--- src/rtl/retro_memory_copier_pkg.sv ---
// Shared types and helpers for the block-copy engine.
// - copier_state_t : FSM encoding (idle, read, capture, write, done)
// - mask_all()     : all-ones byte mask for a given bus width in bytes
package retro_memory_copier_pkg;

  localparam int unsigned MaxDataBusWidth = 16;

  typedef enum logic [2:0] {
    StIdle,
    StRd,
    StCap,
    StWr,
    StDone
  } copier_state_t;

  function automatic logic [MaxDataBusWidth-1:0] mask_all(input int unsigned width);
    logic [MaxDataBusWidth-1:0] m;
    m = '0;
    for (int unsigned i = 0; i < MaxDataBusWidth; i++) begin
      if (i < width) m[i] = 1'b1;
    end
    return m;
  endfunction

endpackage

--- src/rtl/retro_memory_copier_if.sv ---
// Word-addressed memory port between an initiator (copier) and a target (BRAM/SRAM).
// - clk            : clock forwarded by the initiator
// - access/write   : request valid / write not read
// - address        : word address
// - mask           : byte-enable, one bit per byte
// - d_to_target    : write data
// - ready          : target accepts the request this cycle
// - data_ready     : read data will be valid on d_to_initiator the following cycle
// - d_to_initiator : read data
interface retro_memory_copier_if #(
  parameter int unsigned AddressBusWidth = 12,
  parameter int unsigned DataBusWidth    = 1
);

  logic                         clk;
  logic                         access;
  logic                         write;
  logic [AddressBusWidth-1:0]   address;
  logic [DataBusWidth-1:0]      mask;
  logic [8*DataBusWidth-1:0]    d_to_target;
  logic                         ready;
  logic                         data_ready;
  logic [8*DataBusWidth-1:0]    d_to_initiator;

  modport initiator (
    output clk, access, write, address, mask, d_to_target,
    input  ready, data_ready, d_to_initiator
  );

  modport target (
    input  clk, access, write, address, mask, d_to_target,
    output ready, data_ready, d_to_initiator
  );

endinterface

--- src/rtl/retro_memory_copier.sv ---
// Block-copy engine: on start, copies length words from src_addr to dst_addr through one
// memory port, one read then one write per word, ascending addresses with wrap-around.
// Ports:
// - clk, rst      : system clock, asynchronous active-high reset
// - start_i       : one-cycle request, sampled only while idle
// - src_addr_i    : first source word address (latched on start)
// - dst_addr_i    : first destination word address (latched on start)
// - length_i      : word count (latched on start), zero is legal
// - busy_o        : high in every non-idle state
// - done_o        : one-cycle pulse when the copy completes
// - mem           : memory port, initiator side
module retro_memory_copier
  import retro_memory_copier_pkg::*;
#(
  parameter int unsigned AddressBusWidth = 12,
  parameter int unsigned DataBusWidth    = 1,
  parameter int unsigned LengthWidth     = 12
) (
  input  logic                       clk,
  input  logic                       rst,
  input  logic                       start_i,
  input  logic [AddressBusWidth-1:0] src_addr_i,
  input  logic [AddressBusWidth-1:0] dst_addr_i,
  input  logic [LengthWidth-1:0]     length_i,
  output logic                       busy_o,
  output logic                       done_o,
  retro_memory_copier_if.initiator   mem
);

  localparam int unsigned DataWidth = 8 * DataBusWidth;
  localparam logic [DataBusWidth-1:0] MaskOnes = DataBusWidth'(mask_all(DataBusWidth));

  copier_state_t state_q, state_d;

  logic [AddressBusWidth-1:0] src_q, src_d;
  logic [AddressBusWidth-1:0] dst_q, dst_d;
  logic [LengthWidth-1:0]     remaining_q, remaining_d;
  logic [DataWidth-1:0]       data_q, data_d;

  // Port outputs are registered; their next values are derived from the next state.
  logic                       access_q, access_d;
  logic                       write_q, write_d;
  logic [AddressBusWidth-1:0] address_q, address_d;
  logic [DataBusWidth-1:0]    mask_q, mask_d;
  logic [DataWidth-1:0]       d_to_target_q, d_to_target_d;
  logic                       done_q, done_d;

  // State, counters, pointers and registered outputs.
  always_ff @(posedge clk or posedge rst) begin
    if (rst) begin
      state_q       <= StIdle;
      src_q         <= '0;
      dst_q         <= '0;
      remaining_q   <= '0;
      data_q        <= '0;
      access_q      <= 1'b0;
      write_q       <= 1'b0;
      address_q     <= '0;
      mask_q        <= '0;
      d_to_target_q <= '0;
      done_q        <= 1'b0;
    end else begin
      state_q       <= state_d;
      src_q         <= src_d;
      dst_q         <= dst_d;
      remaining_q   <= remaining_d;
      data_q        <= data_d;
      access_q      <= access_d;
      write_q       <= write_d;
      address_q     <= address_d;
      mask_q        <= mask_d;
      d_to_target_q <= d_to_target_d;
      done_q        <= done_d;
    end
  end

  // Next state, pointers and word counter.
  always_comb begin
    state_d     = state_q;
    src_d       = src_q;
    dst_d       = dst_q;
    remaining_d = remaining_q;
    data_d      = data_q;
    unique case (state_q)
      StIdle: begin
        if (start_i) begin
          src_d       = src_addr_i;
          dst_d       = dst_addr_i;
          remaining_d = length_i;
          state_d     = (length_i == '0) ? StDone : StRd;
        end
      end
      StRd: begin
        if (mem.ready && mem.data_ready) state_d = StCap;
      end
      StCap: begin
        // Read data arrives the cycle after the target accepted the read.
        data_d  = mem.d_to_initiator;
        state_d = StWr;
      end
      StWr: begin
        if (mem.ready) begin
          src_d       = src_q + 1'b1;
          dst_d       = dst_q + 1'b1;
          remaining_d = remaining_q - 1'b1;
          state_d     = (remaining_q == LengthWidth'(1)) ? StDone : StRd;
        end
      end
      StDone: state_d = StIdle;
      default: state_d = StIdle;
    endcase
  end

  // Registered-output next values; stable during stalls because src_d/dst_d/data_d hold.
  always_comb begin
    access_d      = 1'b0;
    write_d       = 1'b0;
    address_d     = '0;
    mask_d        = '0;
    d_to_target_d = '0;
    done_d        = 1'b0;
    unique case (state_d)
      StRd: begin
        access_d  = 1'b1;
        address_d = src_d;
      end
      StWr: begin
        access_d      = 1'b1;
        write_d       = 1'b1;
        address_d     = dst_d;
        mask_d        = MaskOnes;
        d_to_target_d = data_d;
      end
      StDone: done_d = 1'b1;
      default: ;
    endcase
  end

  assign busy_o          = (state_q != StIdle);
  assign done_o          = done_q;
  assign mem.clk         = clk;
  assign mem.access      = access_q;
  assign mem.write       = write_q;
  assign mem.address     = address_q;
  assign mem.mask        = mask_q;
  assign mem.d_to_target = d_to_target_q;

endmodule

--- src/flat_wrapper.sv ---
// flat-port wrapper written by rule: the top's interface ports become plain ports
module retro_memory_copier_flat import retro_memory_copier_pkg::*;
#(
  parameter int unsigned AddressBusWidth = 12,
  parameter int unsigned DataBusWidth    = 1,
  parameter int unsigned LengthWidth     = 12
)
  (clk, rst, start_i, src_addr_i, dst_addr_i, length_i, busy_o, done_o, mem_clk, mem_access, mem_write, mem_address, mem_mask, mem_d_to_target, mem_ready, mem_data_ready, mem_d_to_initiator);
  retro_memory_copier_if #(.AddressBusWidth(AddressBusWidth), .DataBusWidth(DataBusWidth)) mem_i ();
  input  logic clk;
  input  logic rst;
  input  logic start_i;
  input  logic [AddressBusWidth-1:0] src_addr_i;
  input  logic [AddressBusWidth-1:0] dst_addr_i;
  input  logic [LengthWidth-1:0] length_i;
  output logic busy_o;
  output logic done_o;
  output wire logic [$bits(mem_i.clk)-1:0] mem_clk;
  output wire logic [$bits(mem_i.access)-1:0] mem_access;
  output wire logic [$bits(mem_i.write)-1:0] mem_write;
  output wire logic [$bits(mem_i.address)-1:0] mem_address;
  output wire logic [$bits(mem_i.mask)-1:0] mem_mask;
  output wire logic [$bits(mem_i.d_to_target)-1:0] mem_d_to_target;
  input wire logic [$bits(mem_i.ready)-1:0] mem_ready;
  input wire logic [$bits(mem_i.data_ready)-1:0] mem_data_ready;
  input wire logic [$bits(mem_i.d_to_initiator)-1:0] mem_d_to_initiator;
  assign mem_clk = mem_i.clk;
  assign mem_access = mem_i.access;
  assign mem_write = mem_i.write;
  assign mem_address = mem_i.address;
  assign mem_mask = mem_i.mask;
  assign mem_d_to_target = mem_i.d_to_target;
  assign mem_i.ready = mem_ready;
  assign mem_i.data_ready = mem_data_ready;
  assign mem_i.d_to_initiator = mem_d_to_initiator;
  retro_memory_copier #(.AddressBusWidth(AddressBusWidth), .DataBusWidth(DataBusWidth), .LengthWidth(LengthWidth)) u_core (.clk(clk), .rst(rst), .start_i(start_i), .src_addr_i(src_addr_i), .dst_addr_i(dst_addr_i), .length_i(length_i), .busy_o(busy_o), .done_o(done_o), .mem(mem_i));
endmodule
--- config.mk ---
export PLATFORM = asap7
export DESIGN_NAME = retro_memory_copier_flat
export DESIGN_NICKNAME = d
export VERILOG_FILES = /design/src/rtl/retro_memory_copier_pkg.sv /design/src/rtl/retro_memory_copier_if.sv /design/src/rtl/retro_memory_copier.sv /design/src/flat_wrapper.sv
export SDC_FILE = /design/constraint.sdc
export NUM_CORES = 1
export LEC_CHECK = 0
export ABC_CLOCK_PERIOD_IN_PS = 430
export BUFFER_PORTS_ARGS = -buffer_cell BUFx2_ASAP7_75t_R
export CORE_AREA = 0.8 0.8 12.8 14.2
export CORNER = TC
export CTS_BUF_LIST = BUFx8_ASAP7_75t_R
export CTS_CLUSTER_SIZE = 16
export DETAILED_ROUTE_END_ITERATION = 10
export DIE_AREA = 0 0 13.6 15
export GPL_TIMING_DRIVEN = 0
export PLACE_DENSITY = 0.53
export SLEW_MARGIN = 5
export SYNTH_ARGS = -nofsm -noshare
export SYNTH_HDL_FRONTEND = slang
export SYNTH_SLANG_ARGS = --single-unit
--- constraint.sdc ---
# times in ps, capacitances in fF
create_clock -name clk -period 430 [get_ports clk]
set_clock_uncertainty 10 [all_clocks]
set_input_delay 86 -clock clk [delete_from_list [all_inputs] [get_ports clk]]
set_output_delay 86 -clock clk [all_outputs]
set_load 0.5 [all_outputs]
==> metrics.log <==
INFO  metric run_status = finished, final reports clean
INFO  metric share_comb_of_total_power = 0.457
INFO  metric area_share_of_the_largest_cell_type_after_synthesis = 0.476
INFO  metric ys_ff_latch = 68
INFO  metric post_synth_num_cell_types = 31
INFO  metric routed_via_density = around 6.8
INFO  metric worstMarginPinSlew = about 74 ps
INFO  metric synth-seq-area-share = 0.476
INFO  metric layout.nets = about 600
INFO  metric fp.dieW = 13.6 um
INFO  metric num_rows = 49
INFO  metric kind_of_critical_path = clock port to output port
INFO  metric floorplan.initialDensity = 0.342
INFO  metric syn_to_final_growth = 26.7%
INFO  metric vdd_ir_drop_max = 0.00242 V
INFO  metric setup_total_negative_slack = 0 ps
INFO  metric endpoint_kind = output port
INFO  metric post_synthesis_mean_instance_area = 0.139 um^2
INFO  metric clock_latency = 75 ps
INFO  metric dp_hpwl = 951 um
INFO  metric ys_dominant_reg_cell = DFFASRHQNx1
INFO  metric path_clk_slew = around 16 ps
INFO  metric total_power = 0.989 mW
INFO  metric power_density = 14,400 nW/um^2
INFO  metric switchingPower = ~0.38 mW
INFO  metric synth-warning-count = 1
INFO  metric cts_setup_buffers = 0
INFO  metric global_route_wire_length_before_repair = 2070 um
INFO  metric first_global_vias = 4,112
INFO  metric clockPowerShare = 0.187
INFO  metric grt_setup_unrepaired = false
INFO  metric kind_of_start_point_of_the_critical_path = clock port
INFO  metric finalHoldViolCount = 0
INFO  metric design.die.area = 204 um^2
INFO  metric syn-instance-count = 389
INFO  metric maximum_fanout_along_the_worst_path = 2
INFO  metric dr.pass1.iters = 4
INFO  metric timing.hold.worst.class = input port to asynchronous set/reset pin
INFO  metric detailroute.wirelength.m3 = around 650 um
INFO  metric largest_net_degree_at_the_start_of_global_routing = 31
INFO  metric detail_route.wl_per_cell = around 2.1 um
INFO  metric iteration_0_drc_markers = 120
INFO  metric internal_power = 0.606 mW
INFO  metric detail_route.drc_violations = 0
INFO  metric cts_resized = 0
INFO  metric dr_total_vias = 4,382
INFO  metric crit_path_max_incr_delay = between 20 and 25 ps
INFO  metric worstPathBufferInverterCount = 4
INFO  metric synthArstFlopShare = 1.00
INFO  metric wp_data_arrival = 295 ps
INFO  metric crit_family = buffers and inverters
INFO  metric ioPinCount = 75
INFO  metric port_buffers = 74
INFO  metric critical-path-slowest-cell = BUFx8
INFO  metric syn-cell-area = 54.2 um^2
INFO  metric switching_share = 0.388
INFO  metric finalMaxSlewViolations = 0
INFO  metric wl_m4 = 97 um
INFO  metric pwr-share-seq = 0.356
INFO  metric yosys-top-cells-area = DFFASRHQNx1 (48%), AO21x1 (7.1%), INVx1 (5.3%)
INFO  metric max_slew_margin = 0.769
INFO  metric post_cts_hold_buffer_count = 0
INFO  metric dieHeight = 15 um
INFO  metric r2r_cells = 7
INFO  metric cp_cell_sequence = BUFx8 > BUFx8 > BUFx2 > BUFx2
INFO  metric crit-reg2reg-capture = u_core.remaining_q[8]
INFO  metric wl_m2 = 516 um
INFO  metric overflow = 0
INFO  metric tritoncts_clock_tree = built
INFO  metric wl = ~1300 um
INFO  metric power_leakage = 45.9 nW
INFO  metric required = 334 ps
INFO  metric postRouteAntennaNets = 0
INFO  metric timing.rr.start = u_core.done_o
INFO  metric num_antenna_cells = 0
INFO  metric gr-usage-all-layers = 0.0838
INFO  metric max_cap_viol_count = 0
INFO  metric regToRegSetupSlack = 67 ps
INFO  metric proportion_of_layout_cells_with_a_drive_suffix_above_1 = 0.307
INFO  metric synthDominantAreaCellType = DFFASRHQNx1
INFO  metric finalSetupViolations = 0
INFO  metric finalWeightedCongestion = between 0.5 and 0.6
INFO  metric placeable_core_region = 159 um^2
[per-layer routing]
metal / up-vias / track usage / share of wire
M6: 0 / 0 / 0
M5: 0 / 0.0423 / 0.047
M1: 1606 / - / -
M7: - / 0 / 0
M4: 66 / 0.0205 / 0.073
M3: 277 / 0.163 / 0.49
M2: 2433 / 0.187 / 0.39
[worst max-delay path by stage]
stage,cells after the start,slack (ps),startpoint,end
5_1_grt,4,37,clk,mem_clk
2_1_floorplan,8,90,mem_ready,u_core.mem.address[10]
3_5_place_dp,8,49,start_i,u_core.mem.address[2]
6_report,4,39,clk,mem_clk
3_3_place_gp,8,47,start_i,u_core.mem.address[2]
4_1_cts,4,37,clk,mem_clk
[power groups by stage]
stage          Clock (mW)  Sequential, mW  Combinational [mW]
2_1_floorplan     0.00292           0.346               0.360
3_3_place_gp      0.00589           0.355               0.447
3_5_place_dp      0.00589           0.355               0.451
4_1_cts             0.187           0.351               0.453
5_1_grt             0.195           0.357               0.476
6_report            0.185           0.352               0.452
[synthesized netlist by cell type (2+ instances only)]
library cell and count:
DFFASRHQNx1 68, INVx1 66, AO21x1 44, BUFx2 28, AO32x1 23, AND2x2 18, OAI21x1 14, OR3x1 14
NOR2x1 12, OA21x2 12, AND3x1 11, OR4x1 11, AND4x1 8, AO221x1 8, AOI22x1 7, NAND2x1 7
AOI21x1 6, OAI22x1 5, OR5x1 5, BUFx3 4, OA211x2 4, OR2x2 3, AO22x1 2, BUFx6f 2
[flip-flops by register name, indices dropped and copies added, names as in the netlist]
signal and cells:
u_core.dst_q 12, u_core.mem.address 12, u_core.remaining_q 12, u_core.src_q 12, u_core.data_q 8, u_core.mem.d_to_target 8
u_core.state_q 2, u_core.done_o 1, u_core.mem.write 1
[layout by cell type (no fill, tap or decap), types with 2 or more instances in the layout]
| cell type | synthesis | routed |
|---|---|---|
| OR5x1 | 5 | 5 |
| AND3x1 | 11 | 11 |
| AO221x1 | 8 | 8 |
| AOI22x1 | 7 | 7 |
| INVx1 | 66 | 65 |
| TIEHIx1 | 1 | 68 |
| OA21x2 | 12 | 12 |
| AOI21x1 | 6 | 6 |
| BUFx16f | 0 | 2 |
| AO32x1 | 23 | 23 |
| OR2x2 | 3 | 3 |
| NOR2x1 | 12 | 12 |
| AO21x1 | 44 | 44 |
| AND4x1 | 8 | 8 |
| OAI22x1 | 5 | 5 |
| NAND2x1 | 7 | 7 |
| BUFx2 | 28 | 102 |
| OR3x1 | 14 | 14 |
| OAI21x1 | 14 | 14 |
| DFFASRHQNx1 | 68 | 68 |
| BUFx3 | 4 | 4 |
| BUFx8 | 0 | 12 |
| BUFx6f | 2 | 2 |
| AND2x2 | 18 | 18 |
| OA211x2 | 4 | 4 |
| INVx2 | 1 | 5 |
| AO22x1 | 2 | 2 |
| OR4x1 | 11 | 11 |
| INVx3 | 0 | 2 |
[through the flow]
step	setup WS, ps	hold WS (ps)	std cells	utilization	cell area, um^2
after floorplan	90.0	44.9	456	-	57.1
after global placement	46.5	47.9	628	0.412	65.4
after detailed placement	49.4	48.3	630	0.416	66.0
after CTS	36.7	10.8	649	0.433	68.6
after global routing	37.1	11.0	649	0.433	68.6
final	38.9	12.9	649	0.433	68.6
[final cells by class]
type | instances | area, um^2
Fill cell | 848 | 90.0
Sequential cell | 68 | 25.8
Multi-Input combinational cell | 219 | 22.7
Timing Repair Buffer | 75 | 5.96
Tie cell | 68 | 2.97
Inverter | 67 | 2.96
Tap cell | 98 | 2.86
Buffer | 34 | 2.68
Clock buffer | 13 | 2.17
Clock inverter | 7 | 0.510
[logic make-up (layout without fill, tap and decap cells)]
logic type	after synthesis	count (layout)	share of synthesized area
simple gates	92	92	0.159
other cells	1	68	0.000807
compound gates	127	127	0.260
flops	68	68	0.476
buf+inv	101	196	0.104
No activity file was read; power rests on OpenSTA's default activity.
